$ cat src/rtl/binary_mul_pkg.sv
// Shared constants and state encoding for the 8x8 signed serial multiplier
// and the sequencer that feeds it.
package binary_mul_pkg;

  localparam int MUL_LATENCY = 9;   // posedges from operand change to valid P
  localparam int OPER_W      = 8;   // signed operand width
  localparam int MUL_W       = 15;  // signed product width

  typedef enum logic [1:0] {
    S_IDLE = 2'd0,
    S_WAIT = 2'd1,
    S_OUT  = 2'd2
  } seq_state_t;

endpackage

$ cat src/rtl/binary_dot_seq_if.sv
// Operand, multiplier and result signals of binary_dot_seq.
//
// Handshakes: a transfer happens on a rising clk edge where both valid and
// ready are high. The producer holds data stable while valid is high and
// ready is low; valid does not depend on ready. The sequencer never raises
// in_ready and out_valid together.
interface binary_dot_seq_if #(
  parameter int ACC_W = 24
);
  import binary_mul_pkg::*;

  // operand side
  logic              in_valid;
  logic              in_ready;
  logic [OPER_W-1:0] in_a;
  logic [OPER_W-1:0] in_b;
  logic              in_last;

  // multiplier side
  logic [OPER_W-1:0] mul_a;
  logic [OPER_W-1:0] mul_b;
  logic              mul_en;
  logic [MUL_W-1:0]  mul_p;

  // result side
  logic              out_valid;
  logic              out_ready;
  logic [ACC_W-1:0]  out_data;
  logic              out_ovf;

  // environment: operand producer, multiplier and result consumer
  modport master (
    output in_valid, in_a, in_b, in_last, mul_p, out_ready,
    input  in_ready, mul_a, mul_b, mul_en, out_valid, out_data, out_ovf
  );

  // the sequencer itself
  modport slave (
    input  in_valid, in_a, in_b, in_last, mul_p, out_ready,
    output in_ready, mul_a, mul_b, mul_en, out_valid, out_data, out_ovf
  );

endinterface

$ cat src/rtl/binary_dot_acc.sv
// Sign-extending dot-product accumulator with sticky signed-overflow flag.
// sum_next/ovf_next show the result of the pending add so the caller can
// capture the final sum on the same edge that commits it.
module binary_dot_acc
  import binary_mul_pkg::*;
#(
  parameter int ACC_W = 24
) (
  input  logic                    clk,
  input  logic                    rst,
  input  logic                    add_en,
  input  logic                    clr,
  input  logic signed [MUL_W-1:0] p,
  output logic signed [ACC_W-1:0] sum_next,
  output logic                    ovf_next
);

  logic signed [ACC_W-1:0] acc;
  logic                    ovf;
  logic signed [ACC_W-1:0] p_ext;
  logic                    add_ovf;

  assign p_ext    = ACC_W'(p);
  assign sum_next = acc + p_ext;
  // Signed overflow: both addends share a sign and the wrapped sum does not.
  assign add_ovf  = (acc[ACC_W-1] == p_ext[ACC_W-1]) &&
                    (sum_next[ACC_W-1] != acc[ACC_W-1]);
  assign ovf_next = ovf | add_ovf;

  // Accumulate sampled products; clear wins when a result is handed off.
  always_ff @(posedge clk or posedge rst) begin
    if (rst) begin
      acc <= '0;
      ovf <= 1'b0;
    end else if (clr) begin
      acc <= '0;
      ovf <= 1'b0;
    end else if (add_en) begin
      acc <= sum_next;
      ovf <= ovf_next;
    end
  end

endmodule

$ cat src/rtl/binary_dot_seq.sv
// Issue/accumulate sequencer around the fixed-latency 8x8 signed multiplier.
// Each accepted pair is held on the multiplier inputs for LATENCY edges; the
// product is then folded into the running sum. The pair flagged last
// publishes the sum and overflow flag over the result handshake.
module binary_dot_seq
  import binary_mul_pkg::*;
#(
  parameter  int LATENCY = MUL_LATENCY,
  parameter  int ACC_W   = 24,
  localparam int CNT_W   = $clog2(LATENCY + 1)
) (
  input  logic             clk,
  input  logic             rst,
  binary_dot_seq_if.slave  bus,
  output seq_state_t       dbg_state,
  output logic [CNT_W-1:0] dbg_cnt
);

  seq_state_t        state;
  logic [CNT_W-1:0]  cnt;
  logic              last_q;
  logic              in_ready_q;
  logic [OPER_W-1:0] mul_a_q;
  logic [OPER_W-1:0] mul_b_q;
  logic              mul_en_q;
  logic              out_valid_q;
  logic [ACC_W-1:0]  out_data_q;
  logic              out_ovf_q;

  logic                    add_en;
  logic                    clr;
  logic signed [ACC_W-1:0] sum_next;
  logic                    ovf_next;

  // Product is sampled on the edge where the counter reaches LATENCY.
  assign add_en = (state == S_WAIT) && (cnt == CNT_W'(LATENCY));
  // The accumulator restarts once the consumer takes the result.
  assign clr    = (state == S_OUT) && bus.out_ready;

  binary_dot_acc #(
    .ACC_W (ACC_W)
  ) u_acc (
    .clk      (clk),
    .rst      (rst),
    .add_en   (add_en),
    .clr      (clr),
    .p        (bus.mul_p),
    .sum_next (sum_next),
    .ovf_next (ovf_next)
  );

  // Sequencer FSM: accept a pair, wait out the multiplier, publish on last.
  always_ff @(posedge clk or posedge rst) begin
    if (rst) begin
      state       <= S_IDLE;
      cnt         <= '0;
      last_q      <= 1'b0;
      in_ready_q  <= 1'b1;
      mul_a_q     <= '0;
      mul_b_q     <= '0;
      mul_en_q    <= 1'b0;
      out_valid_q <= 1'b0;
      out_data_q  <= '0;
      out_ovf_q   <= 1'b0;
    end else begin
      unique case (state)
        S_IDLE: begin
          if (bus.in_valid) begin
            mul_a_q    <= bus.in_a;
            mul_b_q    <= bus.in_b;
            last_q     <= bus.in_last;
            cnt        <= '0;
            in_ready_q <= 1'b0;
            mul_en_q   <= 1'b1;
            state      <= S_WAIT;
          end
        end
        S_WAIT: begin
          if (cnt == CNT_W'(LATENCY)) begin
            // Counter parks at zero so it never runs past LATENCY.
            cnt      <= '0;
            mul_en_q <= 1'b0;
            if (last_q) begin
              out_data_q  <= sum_next;
              out_ovf_q   <= ovf_next;
              out_valid_q <= 1'b1;
              state       <= S_OUT;
            end else begin
              in_ready_q <= 1'b1;
              state      <= S_IDLE;
            end
          end else begin
            cnt <= cnt + CNT_W'(1);
          end
        end
        S_OUT: begin
          if (bus.out_ready) begin
            out_valid_q <= 1'b0;
            in_ready_q  <= 1'b1;
            state       <= S_IDLE;
          end
        end
        default: state <= S_IDLE;
      endcase
    end
  end

  assign bus.in_ready  = in_ready_q;
  assign bus.mul_a     = mul_a_q;
  assign bus.mul_b     = mul_b_q;
  assign bus.mul_en    = mul_en_q;
  assign bus.out_valid = out_valid_q;
  assign bus.out_data  = out_data_q;
  assign bus.out_ovf   = out_ovf_q;
  assign dbg_state     = state;
  assign dbg_cnt       = cnt;

endmodule

$ cat src/flat_wrapper.sv
// flat-port wrapper written by rule: the top's interface ports become plain ports
module binary_dot_seq_flat import binary_mul_pkg::*;
#(
  parameter  int LATENCY = MUL_LATENCY,
  parameter  int ACC_W   = 24,
  localparam int CNT_W   = $clog2(LATENCY + 1)
)
  (clk, rst, dbg_state, dbg_cnt, bus_in_valid, bus_in_a, bus_in_b, bus_in_last, bus_mul_p, bus_out_ready, bus_in_ready, bus_mul_a, bus_mul_b, bus_mul_en, bus_out_valid, bus_out_data, bus_out_ovf);
  binary_dot_seq_if #(.ACC_W(ACC_W)) bus_i ();
  input  logic clk;
  input  logic rst;
  output seq_state_t dbg_state;
  output logic [CNT_W-1:0] dbg_cnt;
  input wire logic [$bits(bus_i.in_valid)-1:0] bus_in_valid;
  input wire logic [$bits(bus_i.in_a)-1:0] bus_in_a;
  input wire logic [$bits(bus_i.in_b)-1:0] bus_in_b;
  input wire logic [$bits(bus_i.in_last)-1:0] bus_in_last;
  input wire logic [$bits(bus_i.mul_p)-1:0] bus_mul_p;
  input wire logic [$bits(bus_i.out_ready)-1:0] bus_out_ready;
  output wire logic [$bits(bus_i.in_ready)-1:0] bus_in_ready;
  output wire logic [$bits(bus_i.mul_a)-1:0] bus_mul_a;
  output wire logic [$bits(bus_i.mul_b)-1:0] bus_mul_b;
  output wire logic [$bits(bus_i.mul_en)-1:0] bus_mul_en;
  output wire logic [$bits(bus_i.out_valid)-1:0] bus_out_valid;
  output wire logic [$bits(bus_i.out_data)-1:0] bus_out_data;
  output wire logic [$bits(bus_i.out_ovf)-1:0] bus_out_ovf;
  assign bus_i.in_valid = bus_in_valid;
  assign bus_i.in_a = bus_in_a;
  assign bus_i.in_b = bus_in_b;
  assign bus_i.in_last = bus_in_last;
  assign bus_i.mul_p = bus_mul_p;
  assign bus_i.out_ready = bus_out_ready;
  assign bus_in_ready = bus_i.in_ready;
  assign bus_mul_a = bus_i.mul_a;
  assign bus_mul_b = bus_i.mul_b;
  assign bus_mul_en = bus_i.mul_en;
  assign bus_out_valid = bus_i.out_valid;
  assign bus_out_data = bus_i.out_data;
  assign bus_out_ovf = bus_i.out_ovf;
  binary_dot_seq #(.LATENCY(LATENCY), .ACC_W(ACC_W)) u_core (.clk(clk), .rst(rst), .bus(bus_i), .dbg_state(dbg_state), .dbg_cnt(dbg_cnt));
endmodule
$ cat config.mk
export PLATFORM = asap7
export DESIGN_NAME = binary_dot_seq_flat
export DESIGN_NICKNAME = d
export VERILOG_FILES = /design/src/rtl/binary_mul_pkg.sv /design/src/rtl/binary_dot_seq_if.sv /design/src/rtl/binary_dot_acc.sv /design/src/rtl/binary_dot_seq.sv /design/src/flat_wrapper.sv
export SDC_FILE = /design/constraint.sdc
export NUM_CORES = 1
export LEC_CHECK = 0
export BUFFER_PORTS_ARGS = -buffer_cell BUFx2_ASAP7_75t_R
export CAP_MARGIN = 15
export CORE_UTILIZATION = 45
export CORNER = BC
export DETAILED_ROUTE_END_ITERATION = 7
export GPL_ROUTABILITY_DRIVEN = 0
export GPL_TIMING_DRIVEN = 0
export PLACE_DENSITY = 0.79
export SLEW_MARGIN = 20
export SYNTH_ARGS = -nofsm -noshare
export SYNTH_HDL_FRONTEND = slang
export SYNTH_HIERARCHICAL = 1
export SYNTH_MINIMUM_KEEP_SIZE = 0
export SYNTH_SLANG_ARGS = --single-unit
$ cat constraint.sdc
# times in ps, capacitances in fF
create_clock -name clk -period 290 [get_ports clk]
set_clock_uncertainty 15 [all_clocks]
set_input_delay 58 -clock clk [delete_from_list [all_inputs] [get_ports clk]]
set_output_delay 58 -clock clk [all_outputs]
set_load 5 [all_outputs]
==> results of run 1 <==
[per-stage QoR]
step                cell area [µm²]  std cells  utilization  TNS [ps]
floorplan                     80.67        641            -    -1.528
global placement              89.67        822       0.5294    -119.2
detailed placement            89.68        822       0.5295    -119.5
CTS                           91.69        841       0.5414    -12.21
global route                  93.60        862       0.5527    -22.38
finish                        93.60        862       0.5527   -0.6618
[cell families (layout without fill, tap and decap cells)]
group,Yosys count,in the layout,synth area share
fa+ha+maj,5,5,0.009414
simple gates,166,166,0.2017
other cells,2,76,0.001130
buf+inv,124,249,0.09113
compound gates,144,144,0.2195
flops,76,76,0.3721
xor+xnor,50,50,0.1051
[power groups by stage]
| stage | sequential, mW | clock (mW) | combinational, mW |
|---|---|---|---|
| 3_3_place_gp | 0.852 | 0 | 1.92 |
| 3_5_place_dp | 0.854 | 0 | 1.93 |
| 4_1_cts | 0.840 | 0.278 | 1.95 |
| 6_report | 0.838 | 0.275 | 2.04 |
| 5_1_grt | 0.847 | 0.290 | 2.12 |
| 2_1_floorplan | 0.839 | 0 | 1.63 |
[registers in the layout, indices dropped and copies added (netlist names), 2 cells and up]
name	flops
u_core/bus.mul_a	8
u_core/dbg_cnt	4
u_core/dbg_state	2
u_core/bus.mul_b	8
u_core/bus.out_data	24
u_core/u_acc/acc	24
[path summary, 6_finish.rpt]
check / to / depth (start not counted) / start
min in group asynchronous: u_core/bus.out_data[9] / 2 / rst
max: u_core/bus.out_data[20] / 12 / u_core/u_acc/acc[0]
min reg2reg: u_core/bus.mul_en / 1 / u_core/bus.mul_en
min: u_core/bus.mul_b[6] / 2 / bus_in_b[6]
max reg2reg: u_core/bus.out_data[20] / 12 / u_core/u_acc/acc[0]
max in group asynchronous: u_core/bus.in_ready / 2 / rst
[routing by layer]
layer | part of all wire | vias up
M7 | 0 | -
M6 | 0 | 0
M3 | 0.47 | 359
M4 | 0.10 | 41
M2 | 0.40 | 3164
M5 | 0.027 | 2
M1 | - | 2192
[critical path: stages, from the launching register on]
cell         delay (ps)
DFFASRHQNx1          45
INVx1                11
AND2x2               17
FAx1                 17
MAJx2                25
MAJx2                21
OA21x2               22
OAI21x1              17
BUFx3                18
AO21x2               18
XNOR2x2              22
OR3x1                11
OA21x2               16
[layout make-up]
type / instances / area share
tie cells: 76 / 0.03551
plain buffers: 31 / 0.03084
clock inverters: 5 / 0.004361
flip-flops and latches: 76 / 0.3078
clock buffers: 11 / 0.01417
multi-input cells: 365 / 0.4441
well taps: 96 / 0.02991
inverters: 93 / 0.04470
repair buffers: 109 / 0.08863
[what timing repair did]
item | in CTS | in global routing
pin swaps | 4 | 13
endpoints found under the setup margin | 4 | 6
setup buffers | 3 | 21
cloned | 0 | 0
resized for setup | 1 | 2
[layout by cell type, fill, tap and decap left out, drive strengths merged, types with 16 or more instances in the layout]
| cell type | Yosys | final |
|---|---|---|
| AND2 | 22 | 22 |
| AO21 | 24 | 24 |
| BUF | 31 | 151 |
| DFFASRHQN | 76 | 76 |
| INV | 93 | 98 |
| NAND2 | 48 | 48 |
| NOR2 | 16 | 16 |
| OA21 | 52 | 52 |
| OA211 | 20 | 20 |
| OR3 | 38 | 38 |
| TIEHI | 2 | 76 |
| XNOR2 | 36 | 36 |
==> impl_results.md, run 1 <==
* VDD IR max at 6.606 mV
* Antenna cells at 0
* GRT M2 Usage at 0.2101
* FILL cells at slightly above 900
* Cell taking the most area after synthesis: DFFASRHQNx1
* Hold Crit Class: primary input to flop
* DR DRC count at 0
* Critical path arrival at 311 ps
* Comb pwr share at 0.647
* Routed wire length at approximately 1600 µm
* DRT Pass-1 Iters at 3
* RSZ-0062 raised after global routing: yes
* Syn Inst Count at between 500 and 600
* Final Setup Violations at 1
* Clock sink count at 76
* Share of cells above drive strength 1 at 0.4282
* Worst R2R Setup Slack at -0.7 ps
* Crit path max fanout at 4
* Pint at 1.827 mW
* Ys flop type: DFFASRHQNx1
* Tmin final at around 290 ps
* Global route overflow at 0
* CP startpoint kind: flop
* Max Freq at 3.440 GHz
* CTS Buf Count at 9
* Row count at 48
* Worst Setup End Kind: flop
* Synth-to-Final Area Change at 20.88%
* Clock Pin Slew Worst Setup and Hold Paths at 21 ps
* DRT antenna net count at 0
* Vias in the first global route at 5046
* Tcrit/Tclk final at 1.002
* Pin count of the biggest net entering global routing at 52
* Top cells by area, synth: DFFASRHQNx1, OA21x2, XNOR2x2
* Critical path required time at 310 ps
* Pre-CTS setup slack at -28.97 ps
* Power per cell area at 33730 nW/µm²
* Total power at 3.157 mW
* M2 wire length at 645 µm
* Clock latency on the worst-skew pair at 49 ps
* Net Sw Frac at 0.4213
* Reg power frac at 0.265
* Syn_area_per_cell at about 0.14 µm²
* Clock Tree Root: BUFx4
* Top-count cell post-synth: INVx1
* GRT Overall Usage at 0.08631
* Ys Warns at 34
* Overall die area at 228.5 µm²
* Slew Viols, Final at 0
* GRT M4 Usage at 0.02529
* CTS tree: done
* Floorplan die width at 15.12 µm
* Share of flip-flops with an asynchronous set or reset at 1.000
* Initial drt markers at 92
* Hpwl dp at 1214 µm
* Switching power at ~1.3 mW
* Outcome: finished, violations left
* Clock Path Buffers at 2
* WHS at 6.519 ps
* M4 routed wirelength at 165 µm
* Starting Density at 0.4572
* Worst Tran Pin Value at 178.0 ps
* Mapped Area at 77.43 µm²
* Multi-input logic area at 41.57 µm²
* First-pass GRT wire length at 2527 µm
* Sequential area share after synthesis at 0.3721
* Core area at 169.4 µm²
* Failing checks: negative setup slack
* Via density at 6.680
* Vias at between 5000 and 6000
* Port buffer count at 85
* Relative slew slack at 0.4438
* Yosys reg bits at 76
* Post-route setup slack at -0.6618 ps
* MaxCap Viol Count at 0
* # hold bufs at CTS at 0
* Avg WL per Cell at 1.863 µm
* Area share of the largest cell type after synthesis at 0.3721
* GRT busiest layer: M2
* Crit path kind: flop to flop
* Die H at 15.12 µm
* DR WL M3 at 752 µm
* Final Hold Viols at 0
* Post-synth top cells: INVx1, DFFASRHQNx1, OA21x2
* M3 track demand over resource at 0.1627
* Library cells used by synthesis at 50
* Register area at around 29 µm²
* NumNets Final at about 800
* Htree depth at 3
* Clock power share at 0.087
* Leakage at 51.02 nW
* IO Pins at 86
(Power assumes the default switching activity.)
==> run 2: changes to the inputs <==
--- a/config.mk
+++ b/config.mk
@@ -11,7 +11,7 @@
 export CORNER = BC
 export DETAILED_ROUTE_END_ITERATION = 7
 export GPL_ROUTABILITY_DRIVEN = 0
-export GPL_TIMING_DRIVEN = 0
+export GPL_TIMING_DRIVEN = 1
 export PLACE_DENSITY = 0.79
 export SLEW_MARGIN = 20
 export SYNTH_ARGS = -nofsm -noshare
==> run 2 against run 1 <==
  * The run now ends clean
  * Sequential share of layout area about the same
  * Flip-flop and latch count unchanged
  * Global-route usage is 0.46 points higher
  * Setup slack improved by 7.5 ps
  * Clock power decreased by 3%
  * Total power decreased by 0.82%
  * Combinational power shrank 2%
  * Critical path depth is the same
  * Routed wire length is 4.0% higher
  * Design area fell by 0.16%
  * Non-clock buffer count shrank 1
==> impl_results.md, run 2 (synthesis gave the netlist of run 1 again) <==
* Global route overflow at 0 (unchanged)
* Vias in the first global route at 5453 (was 5046)
* Pin count of the biggest net entering global routing at 29 (was 52)
* Reg power frac at 0.280 (was 0.265)
* Core area at 169.4 µm² (unchanged)
* M2 wire length at 641 µm (was 645 µm)
* Final Hold Viols at 0 (unchanged)
* Relative slew slack at 0.4781 (was 0.4438)
* Fin util at 0.5518 (was 0.5527)
* Avg WL per Cell at 1.940 µm (was 1.863 µm)
* Clock power share at 0.085 (was 0.087)
* Worst Setup End Kind: flop (unchanged)
* Hold Crit Class: primary input to flop (unchanged)
* # hold bufs at CTS at 0 (unchanged)
* DR DRC count at 0 (unchanged)
* Floorplan die width at 15.12 µm (unchanged)
* Slowest-stage cell, CP: DFFASRHQNx1 (unchanged)
* Clock Pin Slew Worst Setup and Hold Paths at 19 ps (was 21 ps)
* DRT antenna net count at 0 (unchanged)
* Post-route setup slack at 6.819 ps (was -0.6618 ps)
* Critical path arrival at 313 ps (was 311 ps)
* Slew Viols, Final at 0 (unchanged)
* Clock latency on the worst-skew pair at 48 ps (was 49 ps)
* Top cell family by delay on the critical path: compound AO/OA/AOI/OAI gates (unchanged)
* Port buffer count at 85 (unchanged)
* Total power at 3.131 mW (was 3.157 mW)
* Hpwl dp at 1272 µm (was 1214 µm)
* Reg-to-Reg Start: u_core/u_acc/acc[0] (unchanged)
* DR WL M3 at 819 µm (was 752 µm)
* Worst Tran Pin Value at 167.0 ps (was 178.0 ps)
* Clock Path Buffers at 2 (unchanged)
* Non-filler instance count after layout at 861 (was 862)
* Critical path required time at 320 ps (was 310 ps)
* Leakage at 50.03 nW (was 51.02 nW)
* R2R cell count at 12 (unchanged)
* Commonest non-fill, non-tap cell in the layout: INVx1 (was BUFx2)
* Switching power at 1.334 mW (was 1.330 mW)
* Post-CTS Setup Bufs at 0 (was 3)
* Htree depth at 3 (unchanged)
* Crit path cell chain: INVx1 > AND2x2 > FAx1 > MAJx2 > MAJx2 > OA21x2 > OAI21x1 > BUFx3 > AO21x1 > XNOR2x2 > OR3x1 > OA21x2 (was INVx1 > AND2x2 > FAx1 > MAJx2 > MAJx2 > OA21x2 > OAI21x1 > BUFx3 > AO21x2 > XNOR2x2 > OR3x1 > OA21x2)
* Min-Delay Endpoint: u_core/last_q (was u_core/bus.mul_b[6])
* Starting Density at 0.4572 (unchanged)
* Clock Tree Root: BUFx4 (unchanged)
* Crit path kind: flop to flop (unchanged)
* MaxCap Viol Count at 0 (unchanged)
* Share of cells above drive strength 1 at 0.4222 (was 0.4282)
* Post-DP Area at 91.56 µm² (was 89.68 µm²)
* Worst path bufs/invs at 2 (unchanged)
* Clock sink count at 76 (unchanged)
* CTS tree: done (unchanged)
* Vias at 5844 (was 5758)
* Setup TNS at 0 ps (was -0.6618 ps)
* NumNets Final at 797 (was 798)
* Pre-CTS setup slack at -4.993 ps (was -28.97 ps)
* Final Setup Violations at 0 (was 1)
* VDD IR max at 7.080 mV (was 6.606 mV)
* Tmin final at 283.2 ps (was 290.7 ps)
* Hold Crit Start: bus_in_last (was bus_in_b[6])
* M4 routed wirelength at 169 µm (was 165 µm)
* Final design area excluding fillers at 93.46 µm² (was 93.60 µm²)
* Post_cts resized at 0 (was 1)
* Tcrit/Tclk final at 0.9765 (was 1.002)
* Outcome: completed (was finished, violations left)
* Row count at 48 (unchanged)
* Net Sw Frac at 0.4261 (was 0.4213)
* Comb pwr share at 0.635 (was 0.647)
* IO Pins at 86 (unchanged)
* RSZ-0062 raised after global routing: no (was yes)
* Die H at 15.12 µm (unchanged)
* Routed wire length at 1670 µm (was 1606 µm)
* Pint at 1.797 mW (was 1.827 mW)
* Via density at 6.787 (was 6.680)
* Top Layer Used: M5
* Overall die area at 228.5 µm² (unchanged)
* Initial drt markers at 153 (was 92)
* DP Cell Count at 845 (was 822)
* Synth-to-Final Area Change at 20.69% (was 20.88%)
* DRT Pass-1 Iters at 4 (was 3)
* CP startpoint kind: flop (unchanged)
* Power per cell area at 33500 nW/µm² (was 33730 nW/µm²)
* GRT Overall Usage at 0.09091 (was 0.08631)
* Crit path max fanout at 3 (was 4)
* CP max stage delay at 45 ps (about the same)
* Commonest non-fill, non-tap cells in the layout: INVx1, BUFx2, DFFASRHQNx1, TIEHIx1, BUFx3 (was BUFx2, INVx1, DFFASRHQNx1, TIEHIx1, OA21x2)
* Antenna cells at 0 (unchanged)
* Worst r2r dst: u_core/bus.out_data[20] (unchanged)
* Worst R2R Setup Slack at 7 ps (was -0.7 ps)
* First-pass GRT wire length at 2683 µm (was 2527 µm)
* CTS Buf Count at 9 (unchanged)
* WHS at 7.385 ps (was 6.519 ps)
* Hold Path Stages at 2 (unchanged)
* Max Freq at 3.531 GHz (was 3.440 GHz)
==> run 2: cell count changes in the layout (fill, tap and decap cells not counted), sizes merged <==
cell / previous run / this run
BUF: 151 / 149
CKINVDC: 0 / 1
==> run 2: power by group through the flow <==
stage / Combinational [mW] / Clock (mW) / Sequential, mW
finish: 1.99 / 0.266 / 0.877
detailed placement: 1.97 / 0 / 0.888
floorplan: 1.63 / 0 / 0.839
global placement: 1.95 / 0 / 0.883
CTS: 1.98 / 0.271 / 0.876
global route: 2.06 / 0.283 / 0.889
==> run 2: routing by layer <==
layer | GRT usage | vias up
M1 | - | 2190
M2 | 0.2126 | 3230
M3 | 0.1827 | 378
M4 | 0.02529 | 46
M5 | 0.02218 | 0
M6 | 0 | 0
M7 | 0 | -
==> run 2: worst register-to-register path, delay by kind of cell (launching register included) <==
kind	cells	stage delay (ps)
AO/OA/AOI/OAI	4	65
XOR/XNOR	1	26
adder cells (fa/ha/maj)	3	64
buffers and inverters	2	29
flip-flops	1	45
AND/OR/NAND/NOR	2	36
==> run 2: layout make-up <==
type / count / area [µm²]
inverters: 93 / 4.170
multi-input cells: 365 / 41.48
clock inverters: 6 / 0.7436
well taps: 96 / 2.799
clock buffers: 10 / 1.152
tie cells: 76 / 3.324
repair buffers: 139 / 10.98
fillers: 864 / 75.90
flip-flops and latches: 76 / 28.81
==> run 2: how the worst max path moves through the flow <==
stage | startpoint | to | cells after the start
after detailed placement | bus_mul_p[0] | u_core/bus.out_data[20] | 12
final | u_core/u_acc/acc[0] | u_core/bus.out_data[20] | 12
after global routing | u_core/u_acc/acc[0] | u_core/bus.out_data[18] | 12
after global placement | bus_mul_p[0] | u_core/bus.out_data[20] | 12
after floorplan | u_core/u_acc/acc[0] | u_core/bus.out_data[22] | 12
after CTS | u_core/u_acc/acc[0] | u_core/bus.out_data[20] | 12
==> run 3: changes to the inputs <==
--- a/config.mk
+++ b/config.mk
@@ -7,12 +7,12 @@
 export LEC_CHECK = 0
 export BUFFER_PORTS_ARGS = -buffer_cell BUFx2_ASAP7_75t_R
 export CAP_MARGIN = 15
-export CORE_UTILIZATION = 45
+export CORE_UTILIZATION = 48
 export CORNER = BC
 export DETAILED_ROUTE_END_ITERATION = 7
 export GPL_ROUTABILITY_DRIVEN = 0
 export GPL_TIMING_DRIVEN = 1
-export PLACE_DENSITY = 0.79
+export PLACE_DENSITY = 0.8
 export SLEW_MARGIN = 20
 export SYNTH_ARGS = -nofsm -noshare
 export SYNTH_HDL_FRONTEND = slang
==> constraint.sdc (replaced) <==
# times in ps, capacitances in fF
create_clock -name clk -period 360 [get_ports clk]
set_clock_uncertainty 15 [all_clocks]
set_input_delay 72 -clock clk [delete_from_list [all_inputs] [get_ports clk]]
set_output_delay 72 -clock clk [all_outputs]
set_load 5 [all_outputs]
==> run 3 against run 2 <==
  * Total power is 22% lower
  * Combinational power is 26% lower
  * Register-to-register slack better by 42 ps
  * Die area is 5.4% lower
  * Routed wire length is 4.3% lower
  * Core utilization is 1.9 points higher
  * Critical path type unchanged
  * Highest routed layer unchanged
==> impl_results.md, run 3 (synthesis gave the netlist of run 1 again) <==
* Port buffer count at 85 (unchanged)
* CTS tree: done (unchanged)
* Clock Tree Root: BUFx4 (unchanged)
* Row count at 46 (was 48)
* Die H at 14.70 µm (was 15.12 µm)
* End of the critical path: u_core/bus.out_data[22] (was u_core/bus.out_data[20])
* Tmin final at 310.8 ps (was 283.2 ps)
* Synth-to-Final Area Change at 15.74% (was 20.69%)
* Avg WL per Cell at 1.966 µm (was 1.940 µm)
* Clock latency on the worst-skew pair at 49 ps (was 48 ps)
* Slew Viols, Final at 0 (unchanged)
* Hold Crit Class: primary input to flop (unchanged)
* GRT M2 Usage at 0.2179 (was 0.2126)
* Tcrit/Tclk final at 0.8634 (was 0.9765)
* Power per cell area at 27170 nW/µm² (was 33500 nW/µm²)
* Worst Tran Pin Value at 175.9 ps (was 167.0 ps)
* Post-CTS Setup Bufs at 0 (unchanged)
* Floorplan die width at 14.70 µm (was 15.12 µm)
* Relative slew slack at 0.4504 (was 0.4781)
* Setup TNS at 0 ps (unchanged)
* Pre-CTS setup slack at 29.88 ps (was -4.993 ps)
* Commonest non-fill, non-tap cell in the layout: INVx1 (unchanged)
* Via density at 6.977 (was 6.787)
* Total power at 2.435 mW (was 3.131 mW)
* Antenna cells at 0 (unchanged)
* Crit path kind: flop to flop (unchanged)
* Crit path max fanout at 5 (was 3)
* Final design area excluding fillers at 89.62 µm² (was 93.46 µm²)
* Vias in the first global route at 5253 (was 5453)
* Core area at 156.9 µm² (was 169.4 µm²)
* Final Setup Violations at 0 (unchanged)
* Clock Pin Slew Worst Setup and Hold Paths at 21 ps (was 19 ps)
* Clock Path Buffers at 2 (unchanged)
* Pin count of the biggest net entering global routing at 37 (was 29)
* NumNets Final at 753 (was 797)
* M3 track demand over resource at 0.1825 (was 0.1827)
* DRT Pass-1 Iters at 4 (unchanged)
* Overall die area at 216.1 µm² (was 228.5 µm²)
* Vias at 5672 (was 5844)
* Hpwl dp at 1202 µm (was 1272 µm)
* # hold bufs at CTS at 0 (unchanged)
* Leakage at 46.96 nW (was 50.03 nW)
* First-pass GRT wire length at 2546 µm (was 2683 µm)
* Starting Density at 0.4934 (was 0.4572)
* R2R cell count at 12 (unchanged)
* Post-DP Area at 87.60 µm² (was 91.56 µm²)
* GRT M4 Usage at 0.02066 (was 0.02529)
* MaxCap Viol Count at 0 (unchanged)
* Critical path required time at 380 ps (was 320 ps)
* DRT antenna net count at 0 (unchanged)
* Critical path arrival at 331 ps (was 313 ps)
* Htree depth at 3 (unchanged)
* VDD IR max at 6.069 mV (was 7.080 mV)
* Critical Path Source: u_core/u_acc/acc[0] (unchanged)
* Worst r2r dst: u_core/bus.out_data[22] (was u_core/bus.out_data[20])
* Post-route setup slack at 49.18 ps (was 6.819 ps)
* GRT busiest layer: M2 (unchanged)
* Max Freq at 3.217 GHz (was 3.531 GHz)
* IO Pins at 86 (unchanged)
* CP startpoint kind: flop (unchanged)
* Routed wire length at 1598 µm (was 1670 µm)
* Clock sink count at 76 (unchanged)
* Initial drt markers at 129 (was 153)
* Reg-to-Reg Start: u_core/u_acc/acc[0] (unchanged)
* CTS Buf Count at 9 (unchanged)
* FILL cells at 814 (was 864)
* Worst R2R Setup Slack at 49 ps (was 7 ps)
* Share of cells above drive strength 1 at 0.3870 (was 0.4222)
* RSZ-0062 raised after global routing: no (unchanged)
* Post_cts resized at 0 (unchanged)
* Global route overflow at 0 (unchanged)
* Outcome: completed (unchanged)
* Worst Setup End Kind: flop (unchanged)
* Commonest non-fill, non-tap cells in the layout: INVx1, BUFx2, DFFASRHQNx1, TIEHIx1, OA21x2 (was INVx1, BUFx2, DFFASRHQNx1, TIEHIx1, BUFx3)
* Final Hold Viols at 0 (unchanged)
* DR DRC count at 0 (unchanged)
* GRT Overall Usage at 0.09172 (was 0.09091)
run 3: changes by cell type in the layout (fill, tap and decap cells not counted), sizes merged:
| cell | delta |
|---|---|
| BUF | -43 |
| INV | -1 |
run 3: metal layers:
layer	wire [µm]	vias to the layer above
M2	611	3122
M7	0	-
M6	0	0
M5	38	0
M3	769	411
M4	178	37
M1	-	2102
run 3: critical path: stages, from the launching register on:
cell and delay [ps]:
DFFASRHQNx1 53, INVx1 12, AND2x2 19, FAx1 23, MAJx2 23, MAJx2 19
OA21x2 23, OAI21x1 15, AO21x2 28, AO21x1 19, XNOR2x2 21, OR3x1 11
OA21x2 15
run 3: layout make-up:
class | count | area (µm²) | share of cell area
Clock buffer | 11 | 1.327 | 0.01480
Clock inverter | 5 | 0.6998 | 0.007809
Inverter | 93 | 4.170 | 0.04653
Multi-Input combinational cell | 365 | 41.48 | 0.4628
Sequential cell | 76 | 28.81 | 0.3215
Tap cell | 92 | 2.683 | 0.02993
Tie cell | 76 | 3.324 | 0.03709
Timing Repair Buffer | 95 | 7.130 | 0.07955
run 3: how the worst min path moves through the flow:
stage	from	endpoint	slack [ps]	cells after the start
3_5_place_dp	u_core/bus.mul_en	u_core/bus.mul_en	24	1
6_report	bus_in_last	u_core/last_q	21	2
5_1_grt	bus_in_a[3]	u_core/bus.mul_a[3]	18	2
4_1_cts	bus_in_a[3]	u_core/bus.mul_a[3]	20	2
3_3_place_gp	u_core/bus.mul_en	u_core/bus.mul_en	23	1
2_1_floorplan	u_core/bus.mul_en	u_core/bus.mul_en	22	1
run 3: stage by stage:
step,util,hold WS (ps),instances
after detailed placement,0.5582,24.24,797
final,0.5711,20.96,813
after floorplan,-,21.99,641
after global routing,0.5711,17.97,813
after global placement,0.5582,23.37,797
after CTS,0.5711,19.53,813
run 3: power by group:
| part | switching [mW] | internal [mW] |
|---|---|---|
| clock network | 0.128 | 0.102 |
| registers | 0.174 | 0.562 |
| logic | 0.757 | 0.713 |
